The PDK used here is ASAP7 with modified .lib files: the timing, capacitance and power values were changed, while the .lef, .gds and wire RC files are unchanged. All results below are for the modified .lib, and differ from what the original PDK gives.

$ cat config.mk
export PLATFORM = asap7
export DESIGN_NAME = pow2_div_arbiter
export DESIGN_NICKNAME = d
export VERILOG_FILES = /design/src/rtl/pow2_div_arbiter.sv
export SDC_FILE = /design/constraint.sdc
export NUM_CORES = 1
export LEC_CHECK = 0
export BUFFER_PORTS_ARGS = -buffer_cell BUFx2_ASAP7_75t_R
export CAP_MARGIN = 20
export CORE_ASPECT_RATIO = 1.25
export CORE_UTILIZATION = 58
export CORNER = WC
export CTS_BUF_LIST = BUFx2_ASAP7_75t_R BUFx4_ASAP7_75t_R BUFx8_ASAP7_75t_R
export DETAILED_ROUTE_END_ITERATION = 10
export GPL_TIMING_DRIVEN = 0
export PLACE_DENSITY = 0.81
export SLEW_MARGIN = 20
export SYNTH_ARGS = -nofsm -noshare
export SYNTH_HDL_FRONTEND = slang
export SYNTH_SLANG_ARGS = --single-unit
export TNS_END_PERCENT = 20
export WC_NLDM_LIB_FILES = /design/modified/asap7sc7p5t_AO_RVT_SS_nldm_211120.lib /design/modified/asap7sc7p5t_INVBUF_RVT_SS_nldm_220122.lib /design/modified/asap7sc7p5t_OA_RVT_SS_nldm_211120.lib /design/modified/asap7sc7p5t_SIMPLE_RVT_SS_nldm_211120.lib /design/modified/asap7sc7p5t_SEQ_RVT_SS_nldm_220123.lib
$ cat constraint.sdc
# times in ps, capacitances in fF
create_clock -name clk -period 775 [get_ports clk]
set_input_delay 155 -clock clk [delete_from_list [all_inputs] [get_ports clk]]
set_output_delay 155 -clock clk [all_outputs]
set_load 2 [all_outputs]
$ cat src/rtl/pow2_div_arbiter.sv
// pow2_div_arbiter: round-robin two-client front end for a one-stage shift/mask power-of-two divider
module pow2_div_arbiter #(
  parameter int DW = 16,
  parameter int SW = 4
) (
  input  logic          clk,
  input  logic          rst,
  input  logic          a_req,
  input  logic [DW-1:0] a_m,
  input  logic [SW-1:0] a_n,
  output logic          a_gnt,
  input  logic          b_req,
  input  logic [DW-1:0] b_m,
  input  logic [SW-1:0] b_n,
  output logic          b_gnt,
  output logic          res_valid,
  input  logic          res_ready,
  output logic [DW-1:0] res_div,
  output logic [DW-1:0] res_rem,
  output logic          res_tag
);
  typedef enum logic [1:0] {IDLE, CALC, HOLD} state_t;
  state_t state_q, state_d;
  logic last_tag_q, last_tag_d;
  logic op_tag_q, op_tag_d;
  logic [DW-1:0] op_m_q, op_m_d;
  logic [SW-1:0] op_n_q, op_n_d;
  logic res_valid_q, res_valid_d;
  logic [DW-1:0] res_div_q, res_div_d;
  logic [DW-1:0] res_rem_q, res_rem_d;
  logic res_tag_q, res_tag_d;
  logic gnt_ok;
  // grant only while the result slot is empty or being emptied; ties go to the side not served last
  always_comb begin
    gnt_ok = !rst && (state_q == IDLE || (state_q == HOLD && res_ready));
    a_gnt = gnt_ok && a_req && (!b_req || last_tag_q);
    b_gnt = gnt_ok && b_req && (!a_req || !last_tag_q);
  end
  // next state, operand capture on grant, result computed from captured operands in CALC
  always_comb begin
    state_d = (a_gnt || b_gnt) ? CALC
            : state_q == CALC ? HOLD
            : (state_q == HOLD && res_ready) ? IDLE : state_q;
    last_tag_d = (a_gnt || b_gnt) ? b_gnt : last_tag_q;
    op_tag_d = (a_gnt || b_gnt) ? b_gnt : op_tag_q;
    op_m_d = a_gnt ? a_m : b_gnt ? b_m : op_m_q;
    op_n_d = a_gnt ? a_n : b_gnt ? b_n : op_n_q;
    res_valid_d = state_q == CALC ? 1'b1 : (state_q == HOLD && res_ready) ? 1'b0 : res_valid_q;
    res_div_d = state_q == CALC ? op_m_q >> op_n_q : res_div_q;
    res_rem_d = state_q == CALC ? op_m_q & ~({DW{1'b1}} << op_n_q) : res_rem_q;
    res_tag_d = state_q == CALC ? op_tag_q : res_tag_q;
  end
  // state and result registers; reset drops any operation in flight
  always_ff @(posedge clk or posedge rst) begin
    if (rst) begin
      state_q <= IDLE;
      last_tag_q <= 1'b1;
      op_tag_q <= 1'b0;
      op_m_q <= '0;
      op_n_q <= '0;
      res_valid_q <= 1'b0;
      res_div_q <= '0;
      res_rem_q <= '0;
      res_tag_q <= 1'b0;
    end else begin
      state_q <= state_d;
      last_tag_q <= last_tag_d;
      op_tag_q <= op_tag_d;
      op_m_q <= op_m_d;
      op_n_q <= op_n_d;
      res_valid_q <= res_valid_d;
      res_div_q <= res_div_d;
      res_rem_q <= res_rem_d;
      res_tag_q <= res_tag_d;
    end
  end
  assign res_valid = res_valid_q;
  assign res_div = res_div_q;
  assign res_rem = res_rem_q;
  assign res_tag = res_tag_q;
endmodule

$ cat asap7_excerpts/config.mk
# From asap7/config.mk (excerpt)
# The design's config.mk overrides what is set with ?=.
export DONT_USE_CELLS          = *x1p*_ASAP7* *xp*_ASAP7*
export DONT_USE_CELLS          += SDF* ICG*
export IO_PLACER_H             ?= M4
export IO_PLACER_V             ?= M5
export PLACE_DENSITY ?= 0.60
export MIN_ROUTING_LAYER       ?= M2
export MIN_CLK_ROUTING_LAYER   ?= M4
export MAX_ROUTING_LAYER       ?= M7
$ cat asap7_excerpts/tech.lef
# From asap7/lef/asap7_tech_1x_201209.lef (excerpt)
LAYER M2
  TYPE ROUTING ;
  DIRECTION HORIZONTAL ;
  WIDTH 0.018 ;
  PITCH 0.045 0.036 ;
END M2
LAYER M3
  TYPE ROUTING ;
  DIRECTION VERTICAL ;
  PITCH 0.036 ;
  WIDTH 0.018 ;
END M3
LAYER M4
  TYPE ROUTING ;
  DIRECTION HORIZONTAL ;
  PITCH 0.048 ;
  WIDTH 0.024 ;
END M4
LAYER M5
  TYPE ROUTING ;
  DIRECTION VERTICAL ;
  PITCH 0.048 ;
  WIDTH 0.024 ;
END M5
LAYER M6
  TYPE ROUTING ;
  DIRECTION HORIZONTAL ;
  PITCH 0.064 ;
  WIDTH 0.032 ;
END M6
LAYER M7
  TYPE ROUTING ;
  DIRECTION VERTICAL ;
  PITCH 0.064 ;
  WIDTH 0.032 ;
  TYPE ROUTING ;
  DIRECTION VERTICAL ;
END M7
# From asap7/lef/asap7sc7p5t_28_R_1x_220121a.lef (excerpt)
SITE asap7sc7p5t
  CLASS CORE ;
  SIZE 0.054 BY 0.270 ;
END asap7sc7p5t
$ cat asap7_excerpts/setRC.tcl
# From asap7/setRC.tcl (excerpt)
# kohm/um and fF/um, for estimates until the routed wires are extracted.
set_layer_rc -layer M2 -resistance 4.62311E-02 -capacitance 1.84542E-01
set_layer_rc -layer M3 -resistance 3.63251E-02 -capacitance 1.53955E-01
set_layer_rc -layer M4 -resistance 2.03083E-02 -capacitance 1.89434E-01
set_layer_rc -layer M5 -resistance 1.93005E-02 -capacitance 1.71593E-01
set_layer_rc -layer M6 -resistance 1.18619E-02 -capacitance 1.76146E-01
set_layer_rc -layer M7 -resistance 1.25311E-02 -capacitance 1.47030E-01
set_wire_rc -signal -resistance 3.23151E-02 -capacitance 1.73323E-01
set_wire_rc -clock -resistance 5.13971E-02 -capacitance 1.44549E-01
$ cat asap7_excerpts/modified/cells.lib
/* modified .lib (not the original values) */
/* Excerpt of the modified library that the flow read. It holds, for a selection of cell families,
   the type with the most total area after synthesis of the first run. It also covers part of the
   worst setup path after synthesis of the first run. Some of that path's arcs have their delay
   table, with only the index points near the path's slews and loads. The other tables are samples,
   cut to their first index points. Units and nominal conditions, the same in each file, are given
   once. Other cells, attributes and tables are omitted. */
/* /design/modified/asap7sc7p5t_AO_RVT_SS_nldm_211120.lib (modified) */
library (asap7sc7p5t_AO_RVT_SS_nldm_211120) {
  delay_model : table_lookup;
  capacitive_load_unit (1,ff);
  leakage_power_unit : "1pW";
  time_unit : "1ps";
  voltage_unit : "1V";
  nom_voltage : 0.63;
  lu_table_template (delay_template_7x7_x1) {
    variable_1 : input_net_transition;
    variable_2 : total_output_net_capacitance;
  }
  power_lut_template (power_template_7x7_x1) {
    variable_1 : input_transition_time;
    variable_2 : total_output_net_capacitance;
  }
  cell (AO221x1_ASAP7_75t_R) {
    area : 0.1458;
    leakage_power () {
      value : 1661.34;
    }
    pin (Y) {
      direction : output;
      function : "(A1 * A2) + (B1 * B2) + (C)";
      timing () {
        related_pin : "A1";
        timing_sense : positive_unate;
        timing_type : combinational;
        cell_rise (delay_template_7x7_x1) {
          index_1 ("5, 10");
          index_2 ("0.72, 1.44");
          values ( \
            "25.8898, 29.9503", \
            "26.9023, 30.9718" \
          );
        }
      }
      internal_power () {
        related_pin : "C";
        when : "(!A1 * !A2 * !B1 * !B2)";
        rise_power (power_template_7x7_x1) {
          index_1 ("5, 10");
          index_2 ("0.72, 1.44, 2.88");
          values ( \
            "0.0852181, 0.0881584, 0.0907938", \
            "0.0838648, 0.0868782, 0.0896127" \
          );
        }
      }
    }
    pin (A1) {
      direction : input;
      capacitance : 0.415297;
    }
    pin (A2) {
      direction : input;
      capacitance : 0.384435;
    }
    pin (B1) {
      direction : input;
      capacitance : 0.459473;
    }
    pin (B2) {
      direction : input;
      capacitance : 0.428508;
    }
    pin (C) {
      direction : input;
      capacitance : 0.4255;
    }
  }
}
/* /design/modified/asap7sc7p5t_INVBUF_RVT_SS_nldm_220122.lib (modified) */
library (asap7sc7p5t_INVBUF_RVT_SS_nldm_211120) {
  lu_table_template (delay_template_7x7_x1) {
    variable_1 : input_net_transition;
    variable_2 : total_output_net_capacitance;
  }
  cell (BUFx2_ASAP7_75t_R) {
    area : 0.0729;
    leakage_power () {
      value : 2149.93;
    }
    pin (Y) {
      direction : output;
      function : "A";
      timing () {
        related_pin : "A";
        timing_sense : positive_unate;
        timing_type : combinational;
        cell_fall (delay_template_7x7_x1) {
          index_1 ("10, 20, 40");
          index_2 ("5.76, 11.52");
          values ( \
            "34.3459, 46.2165", \
            "37.3159, 49.2075", \
            "43.0617, 54.83" \
          );
        }
      }
    }
    pin (A) {
      direction : input;
      capacitance : 0.55715;
    }
  }
  cell (INVx1_ASAP7_75t_R) {
    area : 0.04374;
    leakage_power () {
      value : 565.726;
    }
    pin (Y) {
      direction : output;
      function : "!A";
      timing () {
        related_pin : "A";
        timing_sense : negative_unate;
        timing_type : combinational;
        cell_fall (delay_template_7x7_x1) {
          index_1 ("5, 10");
          index_2 ("1.44, 2.88, 5.76");
          values ( \
            "8.03139, 12.8409, 22.4392", \
            "9.29775, 14.1529, 23.7423" \
          );
        }
      }
    }
    pin (A) {
      direction : input;
      capacitance : 0.763971;
    }
  }
}
/* /design/modified/asap7sc7p5t_OA_RVT_SS_nldm_211120.lib (modified) */
library (asap7sc7p5t_OA_RVT_SS_nldm_211120) {
  lu_table_template (delay_template_7x7_x1) {
    variable_1 : input_net_transition;
    variable_2 : total_output_net_capacitance;
  }
  power_lut_template (power_template_7x7_x1) {
    variable_1 : input_transition_time;
    variable_2 : total_output_net_capacitance;
  }
  cell (OA211x2_ASAP7_75t_R) {
    area : 0.11664;
    leakage_power () {
      value : 2267.17;
    }
    pin (Y) {
      direction : output;
      function : "(A1 * B * C) + (A2 * B * C)";
      internal_power () {
        related_pin : "C";
        when : "(!A1 * A2 * B)";
        rise_power (power_template_7x7_x1) {
          index_1 ("5, 10, 20");
          index_2 ("1.44, 2.88, 5.76");
          values ( \
            "0.149972, 0.153902, 0.15949", \
            "0.149267, 0.153209, 0.158849", \
            "0.148025, 0.15228, 0.157841" \
          );
        }
      }
    }
    pin (A1) {
      direction : input;
      capacitance : 0.520396;
    }
    pin (A2) {
      direction : input;
      capacitance : 0.553613;
    }
    pin (B) {
      direction : input;
      capacitance : 0.419683;
    }
    pin (C) {
      direction : input;
      capacitance : 0.431429;
    }
  }
  cell (OAI21x1_ASAP7_75t_R) {
    area : 0.11664;
    pin (Y) {
      direction : output;
      function : "(!A1 * !A2) + (!B)";
      timing () {
        related_pin : "A2";
        timing_sense : negative_unate;
        timing_type : combinational;
        cell_rise (delay_template_7x7_x1) {
          index_1 ("20, 40, 80");
          index_2 ("2.88, 5.76");
          values ( \
            "23.2307, 36.2714", \
            "26.8894, 39.862", \
            "33.0396, 47.0978" \
          );
        }
      }
    }
    pin (A1) {
      direction : input;
      capacitance : 1.18248;
    }
    pin (A2) {
      direction : input;
      capacitance : 1.00552;
    }
    pin (B) {
      direction : input;
      capacitance : 1.34269;
    }
  }
}
/* /design/modified/asap7sc7p5t_SIMPLE_RVT_SS_nldm_211120.lib (modified) */
library (asap7sc7p5t_SIMPLE_RVT_SS_nldm_211120) {
  lu_table_template (delay_template_7x7_x1) {
    variable_1 : input_net_transition;
    variable_2 : total_output_net_capacitance;
  }
  cell (AND2x2_ASAP7_75t_R) {
    area : 0.08748;
    leakage_power () {
      value : 2664.98;
    }
    pin (Y) {
      direction : output;
      function : "(A * B)";
      timing () {
        related_pin : "A";
        timing_sense : positive_unate;
        timing_type : combinational;
        cell_rise (delay_template_7x7_x1) {
          index_1 ("5, 10, 20");
          index_2 ("1.44, 2.88");
          values ( \
            "18.4155, 22.1081", \
            "19.3435, 23.0342", \
            "21.0484, 24.7276" \
          );
        }
      }
    }
    pin (A) {
      direction : input;
      capacitance : 0.425121;
    }
    pin (B) {
      direction : input;
      capacitance : 0.465869;
    }
  }
  cell (NAND2x1_ASAP7_75t_R) {
    area : 0.08748;
    leakage_power () {
      value : 856.716;
    }
    pin (Y) {
      direction : output;
      function : "(!A) + (!B)";
      timing () {
        related_pin : "A";
        timing_sense : negative_unate;
        timing_type : combinational;
        cell_rise (delay_template_7x7_x1) {
          index_1 ("5, 10");
          index_2 ("0.72, 1.44, 2.88");
          values ( \
            "15.2472, 20.0818, 29.5474", \
            "16.9219, 21.7981, 31.303" \
          );
        }
      }
    }
    pin (A) {
      direction : input;
      capacitance : 0.924899;
    }
    pin (B) {
      direction : input;
      capacitance : 0.924444;
    }
  }
  cell (NOR2x1_ASAP7_75t_R) {
    area : 0.08748;
    leakage_power () {
      value : 825.043;
    }
    pin (Y) {
      direction : output;
      function : "(!A * !B)";
    }
    pin (A) {
      direction : input;
      capacitance : 0.930803;
    }
    pin (B) {
      direction : input;
      capacitance : 0.946097;
    }
  }
  cell (NOR3x1_ASAP7_75t_R) {
    area : 0.16038;
    pin (Y) {
      direction : output;
      function : "(!A * !B * !C)";
      timing () {
        related_pin : "C";
        timing_sense : negative_unate;
        timing_type : combinational;
        cell_fall (delay_template_7x7_x1) {
          index_1 ("20, 40, 80, 160");
          index_2 ("0.72, 1.44, 2.88");
          values ( \
            "16.268, 19.2025, 24.9157", \
            "22.0023, 25.0937, 30.8199", \
            "30.5681, 34.8163, 42.0023", \
            "43.0965, 48.9131, 58.7678" \
          );
        }
      }
    }
    pin (A) {
      direction : input;
      capacitance : 1.22428;
    }
    pin (B) {
      direction : input;
      capacitance : 1.18676;
    }
    pin (C) {
      direction : input;
      capacitance : 1.14209;
    }
  }
  cell (OR3x1_ASAP7_75t_R) {
    area : 0.08748;
    leakage_power () {
      value : 985.427;
    }
    pin (Y) {
      direction : output;
      function : "(A) + (B) + (C)";
      timing () {
        related_pin : "A";
        timing_sense : positive_unate;
        timing_type : combinational;
        cell_rise (delay_template_7x7_x1) {
          index_1 ("5, 10, 20");
          index_2 ("0.72, 1.44");
          values ( \
            "11.743, 14.7179", \
            "12.8076, 15.7971", \
            "14.9306, 17.9043" \
          );
        }
      }
    }
    pin (A) {
      direction : input;
      capacitance : 0.505245;
    }
    pin (B) {
      direction : input;
      capacitance : 0.470031;
    }
    pin (C) {
      direction : input;
      capacitance : 0.47051;
    }
  }
  cell (TIEHIx1_ASAP7_75t_R) {
    area : 0.04374;
    leakage_power () {
      value : 0.902816;
    }
    pin (H) {
      direction : output;
      function : "1";
    }
  }
}
/* /design/modified/asap7sc7p5t_SEQ_RVT_SS_nldm_220123.lib (modified) */
library (asap7sc7p5t_SEQ_RVT_SS_nldm_220123) {
  lu_table_template (delay_template_7x7) {
    variable_1 : input_net_transition;
    variable_2 : total_output_net_capacitance;
  }
  power_lut_template (passive_power_template_7x1) {
    variable_1 : input_transition_time;
  }
  cell (DFFASRHQNx1_ASAP7_75t_R) {
    area : 0.37908;
    leakage_power () {
      value : 3804.17;
    }
    pin (QN) {
      direction : output;
      function : "IQN";
      timing () {
        related_pin : "CLK";
        timing_sense : non_unate;
        timing_type : rising_edge;
        cell_rise (delay_template_7x7) {
          index_1 ("5, 10, 20");
          index_2 ("0.72, 1.44");
          values ( \
            "68.6241, 76.0231", \
            "70.3003, 77.7127", \
            "73.684, 81.1035" \
          );
        }
      }
    }
    pin (CLK) {
      direction : input;
      capacitance : 0.451341;
      internal_power () {
        when : "(!D * !RESETN * !SETN * !QN)";
        rise_power (passive_power_template_7x1) {
          index_1 ("5, 10, 20");
          values ( \
            "0.265335, 0.26337, 0.260258" \
          );
        }
      }
    }
    pin (D) {
      direction : input;
      capacitance : 0.548923;
    }
    pin (RESETN) {
      direction : input;
      capacitance : 0.732186;
    }
    pin (SETN) {
      direction : input;
      capacitance : 1.06747;
    }
    ff (IQN,IQNN) {
      clear : "!SETN";
      clocked_on : "CLK";
      next_state : "!D";
      preset : "!RESETN";
    }
  }
}
(results with the modified .lib)
# Word level (Yosys, flattened, before mapping)
# Cells that the tools add are included.
dict set report classes {
  addsub 0
  multipliers 0
  div_mod_pow 0
  order_cmp 0
  eq_ne 2
  shift 2
  muxes 9
  bitwise 2
  n_reduce_logical 18
}
# cell n
set op_table {}
lappend op_table {{two-way mux 16 bit} 2}
lappend op_table {{bitwise AND 16 bit} 1}
lappend op_table {{NOT 16 bit} 1}
lappend op_table {{<< shifter 16 x 4 -> 16 bit, first input constant} 1}
lappend op_table {{>> shifter 16 x 4 -> 16 bit} 1}
lappend op_table {{two-way mux 4 bit} 2}
lappend op_table {{logical AND 1 bit} 6}
lappend op_table {{two-way mux 2 bit} 3}
lappend op_table {{zero test 1 bit} 4}
lappend op_table {{logical OR 1 bit} 4}
lappend op_table {{nonzero test 2 bit} 2}
lappend op_table {{nonzero test 3 bit} 1}
lappend op_table {{== test 2 x 1 -> 1 bit, second input constant} 1}
lappend op_table {{== test 2 bit, second input constant} 1}
lappend op_table {{zero test 2 bit} 1}
lappend op_table {{two-way mux 1 bit} 2}
dict set report word_totals {
  ff_bits 58
  latch_bits 0
  ram_bits 0
  romBits 0
  output_inout_bits 36
  word_cells 42
  mem_count 0
}

# Logic depth before layout (Yosys ltp)
# Gate-level depths: netlist of the first run.
dict set report logic_depth {
  ltp_word 8
  depth_mapped 7
}

# Least setup slack after synthesis of the first run
# Ideal clock, no wire load.
dict set report synth_timing {
  kind {input-to-output}
  from {input port a_req}
  to {output port b_gnt}
  t_arrival_ps 280.9
  required_time_ps 620.0
  setup_slack_ps 339.1
  cell_stages 4
  n_path_buf 1
  path_cell_list {INVx1 -> OAI21x1 -> NOR3x1 -> BUFx2}
}
dict set report synth_via {
  elab_chain_cells 3
}
# element line_no
set synth_lines {}
lappend synth_lines {{from (decl)} 8} ;# input logic a_req,
lappend synth_lines {{zero test 1 bit} 37} ;# b_gnt = gnt_ok && b_req && (!a_req || !last_tag_q);
lappend synth_lines {{logical OR 1 bit} 37}
lappend synth_lines {{logical AND 1 bit} 37}
lappend synth_lines {{to (decl)} 15} ;# output logic b_gnt,
# No other way between the ends.

# Final worst setup path of the first run
dict set report layout_timing {
  from {register state_q[1]}
  to {output port a_gnt}
}
dict set report layout_via {
  elab_chain_cells 6
  elab_cells_between_ends 7
  classes_between {eq/ne: 1; reduce/logical: 6}
}
# element line_no
set layout_lines {}
lappend layout_lines {{from (decl)} 23} ;# state_t state_q, state_d;
lappend layout_lines {{from (signal assigned)} 66} ;# state_q <= state_d;
lappend layout_lines {{== test 2 bit} 35} ;# gnt_ok = !rst && (state_q == IDLE || (state_q == HOLD && res_ready));
lappend layout_lines {{logical AND 1 bit} 35}
lappend layout_lines {{logical OR 1 bit *} 35}
lappend layout_lines {{logical AND 1 bit *} 35}
lappend layout_lines {{logical AND 1 bit * (2 in a row)} 36} ;# a_gnt = gnt_ok && a_req && (!b_req || last_tag_q);
lappend layout_lines {{to (decl)} 11} ;# output logic a_gnt,
# Every way passes the cells marked *; elsewhere a longest branch is shown, timed or not.

# Cells and area after synthesis of the first run, for the excerpt's cell types
# cell_type n area_um2
set synth_cell_usage {}
lappend synth_cell_usage {DFFASRHQNx1 57 21.608}
lappend synth_cell_usage {OA211x2 37 4.316}
lappend synth_cell_usage {AO221x1 19 2.770}
lappend synth_cell_usage {INVx1 57 2.493}
lappend synth_cell_usage {NAND2x1 25 2.187}
lappend synth_cell_usage {BUFx2 28 2.041}
lappend synth_cell_usage {OAI21x1 15 1.750}
lappend synth_cell_usage {OR3x1 19 1.662}
lappend synth_cell_usage {AND2x2 12 1.050}
lappend synth_cell_usage {NOR2x1 4 0.350}
lappend synth_cell_usage {NOR3x1 1 0.160}
lappend synth_cell_usage {TIEHIx1 1 0.044}
lappend synth_cell_usage {{other types (21)} 98 10.483}
lappend synth_cell_usage {total 373 50.913}

# Slew, load and delay along the worst setup path after synthesis of the first run
# Ideal clock, no wire load.
dict set report synth_path_start {
  kind {input-to-output}
  port_arrival_ps 155.0
}
# cell_type pins edges input_slew_ps fanout load_fF arc_delay_ps t_out_ps
set synth_arcs {}
lappend synth_arcs {INVx1 {A -> Y} {rise -> fall} 0.0 2 3.42 13.3 168.3}
lappend synth_arcs {OAI21x1 {A2 -> Y} {fall -> rise} 25.0 6 5.23 34.8 203.1}
lappend synth_arcs {NOR3x1 {C -> Y} {rise -> fall} 62.9 6 2.48 35.4 238.5}
lappend synth_arcs {BUFx2 {A -> Y} {fall -> fall} 37.3 10 5.84 42.5 280.9}
dict set report synth_path_end {
  t_arrival_ps 280.9
  required_time_ps 620.0
  setup_slack_ps 339.1
}

(results with the modified .lib)
==> results of run 1 <==
## stage by stage
step           worst slack, ps  cells  util [%]  instance area (sq um)  hold WS [ps]
6_report                 244.0    602     74.33                  63.42         69.94
5_1_grt                  224.7    602     74.33                  63.42         73.80
4_1_cts                  242.7    602     74.33                  63.42         71.09
3_5_place_dp             269.8    586     72.52                  61.88         72.94
3_3_place_gp             273.7    584     71.89                  61.34         72.31
2_1_floorplan            339.1    429         -                  53.36         69.12
## cell families (layout without fill, tap and decap cells)
kind of cell / after synthesis / in the layout
compound gates: 140 / 140
buf+inv: 97 / 194
other cells: 2 / 58
simple gates: 77 / 77
flops: 57 / 57
## power breakdown
part	switching, uW	total, uW	internal, uW
Combinational	4.64	8.17	2.83
Clock	24.4	47.3	22.8
Sequential	0	51.4	51.3
Total	29.1	107	76.9
## cell type report
class	instances	area (sq um)
buffer	39	3.120
clock buffer	14	1.429
clock inverter	2	0.1166
fill	459	21.90
inverter	58	2.581
multi-input combinational	217	23.53
sequential	57	21.61
tap	76	2.216
tie	58	2.537
timing repair buffer	81	6.284
## registers in the layout, indices dropped and copies added, names as in the netlist, 2 cells and up
register and count:
op_m_q 16, res_div 16, op_n_q 4, state_q 2
res_rem 15
## final timing paths
path | from | endpoint | depth (start not counted)
min in group asynchronous | rst | res_tag | 2
max reg2reg | state_q[0] | op_m_q[4] | 6
min | res_valid | res_valid | 1
min reg2reg | res_valid | res_valid | 1
max in group asynchronous | rst | res_rem[0] | 3
max | state_q[1] | a_gnt | 6
## worst reg2reg max path, stage by stage, from the launching register on
cell and delay, ps:
DFFASRHQNx1 114, OAI21x1 43, OR3x1 33, BUFx2 36
BUFx4f 39, NAND2x1 22, OA211x2 31
## metal layers
metal | share of wire [%] | track usage, % | up-vias
M3 | 52 | 23.36 | 294
M7 | 0 | 0 | -
M4 | 11 | 2.934 | 48
M5 | 4.6 | 4.812 | 0
M1 | - | - | 1538
M2 | 32 | 21.34 | 2109
M6 | 0 | 0 | 0
## synth_stat cells (2+ instances only)
cell         count
AOI22x1          2
OR3x1           19
AND2x2          12
OR4x1            2
OA22x2           3
AOI21x1          5
AO221x1         19
OA211x2         37
OAI22x1          4
AND3x1           8
INVx1           57
OA21x2          15
NOR2x1           4
OAI21x1         15
OR5x1            2
NAND2x1         25
BUFx3            8
AOI211x1         3
DFFASRHQNx1     57
BUFx2           28
AO32x1           3
AO21x1          28
OR2x2            2
AO22x1           6
==> results by group, run 1 <==
Global routing
  • Largest net degree at the start of global routing: 25
  • Gr ovfl total: 0
  • Vias in the first global route: 3,858
  • Global-route wire length before repair: approximately 1.8 mm
  • Overall routing resource usage: 10.73%

STA
  • Relative slew slack: between 70% and 80%
  • Fmax: 1883 MHz
  • Final Max Slew Viols: 0
  • Final setup fails: 0
  • Worst-margin pin slew: around 94 ps
  • Setup tns final: 0 ps
  • Worst Skew: between 6 and 7 ps
  • Final Hold Viols: 0
  • Fin crit period: approximately 530 ps
  • RSZ-0062 raised after global routing: no
  • Fin crit share: ~69%

Synth
  • Top cells by area, synth: DFFASRHQNx1 (42%), OA211x2 (8.5%), AO221x1 (5.4%), INVx1 (4.9%), AO21x1 (4.8%)
  • Post-synth ARST share: between 90% and 100%
  • Adder-Cell Fraction of Synth Area: 0%
  • Unique cell type count in the Yosys netlist: 33
  • Synth warn: 1
  • Simple-Gate Fraction of Synth Area: roughly 14%
  • Synth area leader: DFFASRHQNx1
  • Synth top area share: a little over two fifths
  • Synthesis-stage register bit count: 57
  • Dominant synthesized flop cell: DFFASRHQNx1
  • Syn_area_per_cell: roughly 0.14 sq um
  • Sequential share of the synthesized area: roughly 42%
  • Synth Cell Area: 50.91 sq um
  • Post-synthesis compound-gate area fraction: between 30 and 40%
  • Main combinational cell family by area after synthesis: compound AO/OA/AOI/OAI gates
  • Cells after Synth: 373
  • Post-synthesis xor/xnor area fraction: 0%

Worst setup path
  • CP max stage cell: DFFASRHQNx1
  • Worst path bufs/invs: 3
  • CP peak stage delay: about 90 ps
  • Crit end category: primary output
  • CP top delay family: flip-flops
  • Worst Path Max Fanout: 10
  • Setup slack, reg-to-reg: around 430 ps
  • Startpoint types: flop
  • CP required: 620 ps
  • Cell Chain, Critical Path: BUFx6f -> OAI21x1 -> NOR3x2 -> NAND2x2 -> INVx3 -> BUFx2
  • WP data arrival: ~380 ps
  • CP Class: reg2out

Final layout
  • Nets: about 570
  • Most frequent cells in the layout: BUFx2 (117), DFFASRHQNx1 (57), TIEHIx1 (57), INVx1 (56), OA211x2 (37)
  • Antenna cell count: 0
  • Area Growth Syn to Fin: 24.57%
  • Most common cell after layout, fill and taps aside: BUFx2
  • Share of cells above drive strength 1: between 30% and 40%

Floorplan
  • Core ar.: 85.32 sq um
  • Die Y: between 10 and 15 microns
  • Die width: approximately 10 microns
  • Die area: approximately 130 sq um
  • Ports: 81
  • Num rows: 38
  • Initial Util: 59.67%

Clock network
  • Insertion delay to the later sink of the worst-skew pair: a little under 80 ps
  • Clk pin slew, worst setup/hold paths: ~37 ps
  • Clock root buffer master: BUFx2
  • Post-CTS Hold Fix Bufs: 0
  • Clk sink count: between 50 and 60
  • H-tree Lvls: 3
  • CTS tree: built
  • CTS buffer count: 9
  • Setup bufs post-CTS: 0
  • Max clock buf depth: 2
  • CTS resizes: 0

Routing
  • Initial drt markers: between 150 and 200
  • WL final: 1.083 mm
  • M4 wire len: around 120 microns
  • DR pass1 iterations: 4
  • M3 routed WL: between 500 and 600 microns
  • Via-to-Cell Ratio: roughly 6.6
  • Vias: 3,989
  • Wire length per cell: 1.799 microns
  • Final ANT Viol Nets: 0
  • # DRC: 0
  • DRT M2 WL: roughly 350 microns

Place
  • DP HPWL: around 910 microns
  • I/O Buffers: between 70 and 80
  • Global placer's final weighted congestion: ~0.58

Power
  • Cell Pwr Density: 1684 mW/mm^2
  • VDD IR max: 0.0006630 V
  • Total Power: between 100 and 150 uW
  • Leakage: 0.8415 uW

Min path
  • HP Class: reg2reg

Job
  • Max Cap Viol: 0

Status
  • Outcome: completed
No activity file was read; power rests on OpenSTA's default activity.
==> run 2, diff against run 1 <==
--- a/config.mk
+++ b/config.mk
@@ -8,12 +8,12 @@
 export BUFFER_PORTS_ARGS = -buffer_cell BUFx2_ASAP7_75t_R
 export CAP_MARGIN = 20
 export CORE_ASPECT_RATIO = 1.25
-export CORE_UTILIZATION = 58
+export CORE_UTILIZATION = 52
 export CORNER = WC
 export CTS_BUF_LIST = BUFx2_ASAP7_75t_R BUFx4_ASAP7_75t_R BUFx8_ASAP7_75t_R
 export DETAILED_ROUTE_END_ITERATION = 10
 export GPL_TIMING_DRIVEN = 0
-export PLACE_DENSITY = 0.81
+export PLACE_DENSITY = 0.77
 export SLEW_MARGIN = 20
 export SYNTH_ARGS = -nofsm -noshare
 export SYNTH_HDL_FRONTEND = slang
==> constraint.sdc (replaced) <==
# times in ps, capacitances in fF
create_clock -name clk -period 460 [get_ports clk]
set_input_delay 92 -clock clk [delete_from_list [all_inputs] [get_ports clk]]
set_output_delay 92 -clock clk [all_outputs]
set_load 2 [all_outputs]
(results with the modified .lib)
==> run 2 against run 1 <==
Net effect:
- worst setup slack got worse by 220 ps
- sequential share of layout area down 0.24 points
- sequential power rose by 69%
- sequential cell count unchanged
- highest routed layer unchanged
- cell count increased by 0.83%
- clock skew fell by 2.2 ps
- clock power rose by 93%
- critical path depth stayed put
==> results by group, run 2 (synthesized netlist as in run 1, its figures left out) <==
Floorplan
  • Die area: 141.7 sq um (+9.5%)
  • Die width: 10.85 microns (+4.5%)
  • Ports: 81 (unchanged)
  • Num rows: 40 (+5.3%)
  • Die Y: 13.06 microns (+4.7%)
  • Initial Util: 53.56% (-6.1 points)
  • Core ar.: 95.06 sq um (+11%)

Routing
  • Initial drt markers: 90 (-47%)
  • Vias: 4,029 (+1.0%)
  • DRT M2 WL: 360 microns (+3.4%)
  • Final ANT Viol Nets: 0 (unchanged)
  • DR pass1 iterations: 4 (unchanged)
  • M3 routed WL: 570 microns (+0.53%)
  • WL final: 1.109 mm (+2.4%)
  • Wire length per cell: 1.827 microns (+1.6%)
  • # DRC: 0 (unchanged)
  • M4 wire len: 117 microns (+0.86%)
  • Max layer used: M5
  • Via-to-Cell Ratio: 6.638 (+0.17%)

STA
  • RSZ-0062 raised after global routing: no
  • Worst-margin pin slew: 89.88 ps (-4.032 ps)
  • Worst Skew: 4.749 ps (-2.223 ps)
  • Setup tns final: 0 ps (unchanged)
  • Fin crit period: ~440 ps
  • Final Max Slew Viols: 0 (unchanged)
  • Final setup fails: 0 (unchanged)
  • Final Hold Viols: 0 (unchanged)
  • Fin crit share: between 90% and 100%
  • Relative slew slack: 71.91% (+1.3 points)
  • Fmax: 2270 MHz

Clock network
  • H-tree Lvls: 3 (unchanged)
  • CTS buffer count: 9 (unchanged)
  • Clock root buffer master: BUFx4
  • Max clock buf depth: 2 (unchanged)
  • Clk pin slew, worst setup/hold paths: 25 ps (-12 ps)
  • Clk sink count: 57 (unchanged)
  • CTS resizes: 0 (unchanged)
  • Insertion delay to the later sink of the worst-skew pair: 73 ps (-5 ps)
  • CTS tree: built
  • Post-CTS Hold Fix Bufs: 0 (unchanged)

Worst setup path
  • Worst path bufs/invs: 3 (unchanged)
  • CP top delay family: flip-flops
  • CP max stage cell: DFFASRHQNx1
  • CP Class: reg2out
  • Cell Chain, Critical Path: BUFx6f -> OAI21x1 -> NOR3x2 -> NAND2x2 -> INVx3 -> BUFx2
  • Worst Path Max Fanout: 10 (unchanged)
  • Startpoint types: flop
  • CP peak stage delay: 86 ps (-3 ps)
  • Crit end category: primary output
  • WP data arrival: 349 ps (-27 ps)
  • CP required: 368 ps (-252 ps)

Status
  • Outcome: completed

Final layout
  • Most frequent cells in the layout: BUFx2 (109), DFFASRHQNx1 (57), TIEHIx1 (57), INVx1 (56), OA211x2 (37)
  • Share of cells above drive strength 1: 39.85% (+0.11 points)
  • Most common cell after layout, fill and taps aside: BUFx2
  • Area Growth Syn to Fin: 25.46%
  • Layout fillers: 561 (+22%)
  • Nets: 567 (+0.18%)
  • Design Area, Final: 63.88 sq um (+0.71%)
  • Antenna cell count: 0 (unchanged)

Global routing
  • Overall routing resource usage: 9.958% (-0.77 points)
  • Largest net degree at the start of global routing: 25 (unchanged)
  • Global-route wire length before repair: 1.802 mm (+2.2%)
  • Vias in the first global route: 3,828 (-0.78%)
  • Gr ovfl total: 0 (unchanged)

Place
  • I/O Buffers: 79 (unchanged)
  • Placed cell area: 61.99 sq um (+0.19%)
  • DP HPWL: 921.7 microns (+1.7%)
  • Global placer's final weighted congestion: 0.6061 (+5.0%)

Min path
  • HP Class: in2async

Power
  • Cell Pwr Density: 2998 mW/mm^2 (+78%)
  • VDD IR max: 0.001313 V (+98%)
  • Leakage: 0.8505 uW (+1.1%)

Job
  • Max Cap Viol: 0 (unchanged)
[run 2: per-stage QoR]
step                utilization [%]  setup slack, ps  hold WS, ps  total power [uW]  instances
CTS                           67.19            18.74        37.28             192.0        607
floorplan                         -            123.3        69.12             95.29        429
finish                        67.19            19.47        39.67             191.5        607
detailed placement            65.21            79.48        73.51             102.3        590
global route                  67.19           0.3478        36.78             197.3        607
global placement              64.65            41.52        72.24             101.1        588
[run 2: layout make-up]
class / instances / area [sq um] / share of cell area [%]
multi-input combinational: 217 / 23.53 / 36.84
sequential: 57 / 21.61 / 33.83
timing repair buffer: 82 / 6.357 / 9.952
buffer: 39 / 3.120 / 4.885
inverter: 58 / 2.581 / 4.040
tie: 58 / 2.537 / 3.972
tap: 80 / 2.333 / 3.652
clock buffer: 14 / 1.691 / 2.648
clock inverter: 2 / 0.1166 / 0.1826
[run 2: report_power, final]
| group | switching [uW] | internal [uW] |
|---|---|---|
| Combinational | 7.79 | 4.77 |
| Clock | 41.4 | 49.8 |
| Sequential | 0 | 86.9 |
| Total | 49.2 | 141 |
[run 2: path summary, 6_finish.rpt]
| check | start | end | slack (ps) | depth (start not counted) |
|---|---|---|---|---|
| setup / recovery | state_q[1] | a_gnt | 19 | 6 |
| hold / removal | rst | res_rem[11] | 40 | 2 |
| setup reg to reg | state_q[0] | op_m_q[4] | 118 | 6 |
| hold reg to reg | res_rem[3] | res_rem[3] | 72 | 1 |
| max in group asynchronous | rst | res_div[11] | 343 | 3 |
| min in group clk | res_ready | state_q[1] | 42 | 2 |
[run 2: repair_timing]
action	CTS	global route
setup endpoints to repair	1	1
hold endpoints to repair	0	0
pin swaps	1	1
setup buffers	1	0
[run 2: routing by layer]
layer	GRT usage [%]	vias to the layer above
M5	5.160	0
M3	21.20	301
M4	2.813	62
M1	-	1540
M7	0	-
M2	19.66	2126
M6	0	0
==> run 3, diff against run 2 <==
--- a/config.mk
+++ b/config.mk
@@ -5,15 +5,16 @@
 export SDC_FILE = /design/constraint.sdc
 export NUM_CORES = 1
 export LEC_CHECK = 0
+export ABC_AREA = 1
 export BUFFER_PORTS_ARGS = -buffer_cell BUFx2_ASAP7_75t_R
 export CAP_MARGIN = 20
 export CORE_ASPECT_RATIO = 1.25
-export CORE_UTILIZATION = 52
+export CORE_UTILIZATION = 53
 export CORNER = WC
 export CTS_BUF_LIST = BUFx2_ASAP7_75t_R BUFx4_ASAP7_75t_R BUFx8_ASAP7_75t_R
 export DETAILED_ROUTE_END_ITERATION = 10
 export GPL_TIMING_DRIVEN = 0
-export PLACE_DENSITY = 0.77
+export PLACE_DENSITY = 0.78
 export SLEW_MARGIN = 20
 export SYNTH_ARGS = -nofsm -noshare
 export SYNTH_HDL_FRONTEND = slang
(results with the modified .lib)
==> run 3 against run 2 <==
Net effect:
- highest routed layer unchanged
- sequential cell count is the same
- first-iteration DRC count shrank 23%
- synthesized area grew 10%
- clock skew grew 0.34 ps
- clock-buffer cell count shrank 3
- fmax shrank 1.4%
==> results by group, run 3 <==
Status
  • Outcome: completed

Worst setup path
  • Setup crit end: a_gnt
  • Setup slack, reg-to-reg: 128 ps (+10 ps)
  • Worst Path Max Fanout: 10 (unchanged)
  • R2r startpoint: op_n_q[1]
  • Most used cell along the critical path: BUFx12f
  • Crit path depth: 8 (+2)
  • Crit end category: primary output
  • CP peak stage delay: 100 ps (+13 ps)
  • CP Class: reg2out
  • CP top delay family: buffers and inverters
  • RR Endpoint: res_div[4]
  • Worst path bufs/invs: 5 (+2)
  • Crit path from: state_q[1]
  • CP required: 368 ps (about the same)
  • CP max stage cell: DFFASRHQNx1
  • Worst reg2reg path depth: 6 (unchanged)
  • Startpoint types: flop
  • Cell Chain, Critical Path: INVx2 -> AO21x1 -> BUFx6f -> NOR2x2 -> AND2x4 -> BUFx12f -> BUFx12f -> BUFx2
  • WP data arrival: 355 ps (+6 ps)

Global routing
  • Vias in the first global route: 4,071 (+6.3%)
  • Overall routing resource usage: 10.42% (+0.47 points)
  • Largest net degree at the start of global routing: 24 (-4.0%)
  • Gr ovfl total: 0 (unchanged)
  • Global-route wire length before repair: 1.970 mm (+9.3%)

STA
  • Worst Skew: 5.088 ps (+0.3384 ps)
  • Worst setup margin: 13.16 ps (-6.301 ps)
  • Setup tns final: 0 ps (unchanged)
  • Fin crit share: 97.14% (+1.4 points)
  • Final setup fails: 0 (unchanged)
  • Final hold slack: 34.75 ps (-4.920 ps)
  • Fmax: 2238 MHz (-1.4%)
  • Worst-margin pin slew: 89.20 ps (-0.6800 ps)
  • Final Hold Viols: 0 (unchanged)
  • Relative slew slack: 72.13% (+0.21 points)
  • Final Max Slew Viols: 0 (unchanged)
  • RSZ-0062 raised after global routing: no
  • Fin crit period: 446.8 ps (+6.301 ps)

Floorplan
  • Core ar.: 103.5 sq um (+8.9%)
  • Initial Util: 54.10% (+0.54 points)
  • Die width: 11.19 microns (+3.2%)
  • Die area: 151.0 sq um (+6.5%)
  • Die Y: 13.49 microns (+3.3%)
  • Num rows: 42 (+5.0%)
  • Ports: 81 (unchanged)

Routing
  • Wire length per cell: 1.791 microns (-2.0%)
  • # DRC: 0 (unchanged)
  • M4 wire len: 120 microns (+2.6%)
  • WL final: 1.202 mm (+8.4%)
  • Final ANT Viol Nets: 0 (unchanged)
  • Via-to-Cell Ratio: 6.270 (-5.5%)
  • DR pass1 iterations: 4 (unchanged)
  • DRT M2 WL: 401 microns (+11%)
  • Initial drt markers: 69 (-23%)
  • M3 routed WL: 632 microns (+11%)
  • Vias: 4,207 (+4.4%)

Final layout
  • Most frequent cells in the layout: BUFx2 (102), NOR2x1 (65), INVx1 (60), DFFASRHQNx1 (57), TIEHIx1 (57)
  • Final core utilization: 66.58% (-0.61 points)
  • Non-filler cells in the finished layout: 671 (+11%)
  • Nets: 627 (+11%)
  • Share of cells above drive strength 1: 27.77% (-12 points)
  • Area Growth Syn to Fin: 23.07%
  • Layout fillers: 615 (+9.6%)
  • Most common cell after layout, fill and taps aside: BUFx2
  • Antenna cell count: 0 (unchanged)

Power
  • Leakage: 0.7005 uW (-18%)
  • VDD IR max: 0.004601 V (+250%)
  • Cell Pwr Density: 12,010 mW/mm^2 (+300%)

Place
  • Pre-CTS WS: 72.03 ps (-7.447 ps)
  • Global placer's final weighted congestion: 0.6400 (+5.6%)
  • I/O Buffers: 79 (unchanged)
  • DP HPWL: 993.7 microns (+7.8%)
  • Inst Count DP: 653 (+11%)

Clock network
  • Clk pin slew, worst setup/hold paths: 26 ps (about the same)
  • Post-CTS Hold Fix Bufs: 0 (unchanged)
  • Insertion delay to the later sink of the worst-skew pair: 74 ps (about the same)
  • Max clock buf depth: 2 (unchanged)
  • CTS tree: built
  • Clock root buffer master: BUFx4
  • H-tree Lvls: 3 (unchanged)
  • CTS buffer count: 9 (unchanged)
  • Clk sink count: 57 (unchanged)
  • CTS resizes: 0 (unchanged)

Job
  • Max Cap Viol: 0 (unchanged)

Synth
  • Cells after Synth: 432 (+16%)
  • Synth area leader: DFFASRHQNx1
  • Sequential share of the synthesized area: 38.59% (-3.8 points)
  • Synthesis-stage register bit count: 57 (unchanged)
  • Synth warn: 1 (unchanged)
  • Top cells by area, synth: DFFASRHQNx1 (39%), AOI21x1 (10%), NOR2x1 (10%), OAI21x1 (9.4%), INVx1 (4.8%)
  • Unique cell type count in the Yosys netlist: 30 (-9.1%)
  • Synth top area share: 38.59% (-3.8 points)
  • Post-synth ARST share: 100.0% (unchanged)
  • Synth Cell Area: 55.99 sq um (+10%)
  • Most frequent cell after synthesis: NOR2x1
  • Syn_area_per_cell: 0.1296 sq um (-5.1%)
  • Commonest cells post-synth: NOR2x1 (65), INVx1 (61), DFFASRHQNx1 (57)
  • Dominant synthesized flop cell: DFFASRHQNx1

Min path
  • HP Class: in2async
[run 3: changes by cell type after synthesis, moves of 9 or more]
cell	change
OA21x2	-9
AOI21x1	+44
NOR2x1	+61
OR3x1	-15
OA211x2	-34
AND3x1	+13
AO221x1	-19
OAI21x1	+30
[run 3: layout make-up]
class	instances	area (sq um)	area share, %
tie	58	2.537	3.682
tap	84	2.449	3.555
timing repair buffer	83	6.430	9.331
clock inverter	5	0.3062	0.4444
sequential	57	21.61	31.36
inverter	65	2.916	4.232
clock buffer	11	1.268	1.841
buffer	32	3.397	4.930
multi-input combinational	276	27.99	40.63
[run 3: per-layer routing]
metal	track usage [%]	vias up	share of wire, %
M6	0	0	0
M7	0	-	0
M5	3.672	0	4.0
M2	20.90	2255	33
M3	22.29	257	53
M4	3.931	64	10
M1	-	1631	-
[run 3: logic make-up (layout without fill, tap and decap cells)]
logic type,after synthesis,after routing,share of synthesized area (%)
buffers and inverters,97,196,11.25
and+or+nand+nor,136,136,21.61
other,2,58,0.1563
DFF,57,57,38.59
AOI/OAI and AO/OA,140,140,28.39
[run 3: what timing repair did]
item / CTS / global route
endpoints found under the setup margin: 2 / 0
setup buffers: 2 / 0
endpoints found under the hold margin: 0 / 0
[run 3: how the worst min path moves through the flow]
stage / depth (start not counted) / slack [ps] / from / end
2_1_floorplan: 1 / 70 / res_rem[4] / res_rem[4]
3_3_place_gp: 1 / 73 / res_rem[4] / res_rem[4]
3_5_place_dp: 1 / 73 / res_rem[4] / res_rem[4]
4_1_cts: 3 / 34 / a_m[4] / op_m_q[4]
5_1_grt: 2 / 32 / rst / res_rem[6]
6_report: 2 / 35 / rst / op_tag_q
[run 3: power by group]
group          total, uW  internal [uW]  switching, uW
registers            261            226           34.5
logic                482            196            286
clock network       84.2           39.6           44.6
total                827            462            365
[run 3: through the flow]
stage / instance area, sq um / total power [uW]
2_1_floorplan: 58.44 / 655.7
3_3_place_gp: 66.65 / 737.4
3_5_place_dp: 67.18 / 742.7
4_1_cts: 68.91 / 827.9
5_1_grt: 68.91 / 859.0
6_report: 68.91 / 827.3
[run 3: worst register-to-register path, stage by stage, from the launching register on]
cell         delay (ps)
DFFASRHQNx1          94
INVx1                50
BUFx2                74
OAI21x1              29
NAND2x1              30
AOI21x1              17
AOI21x1              13
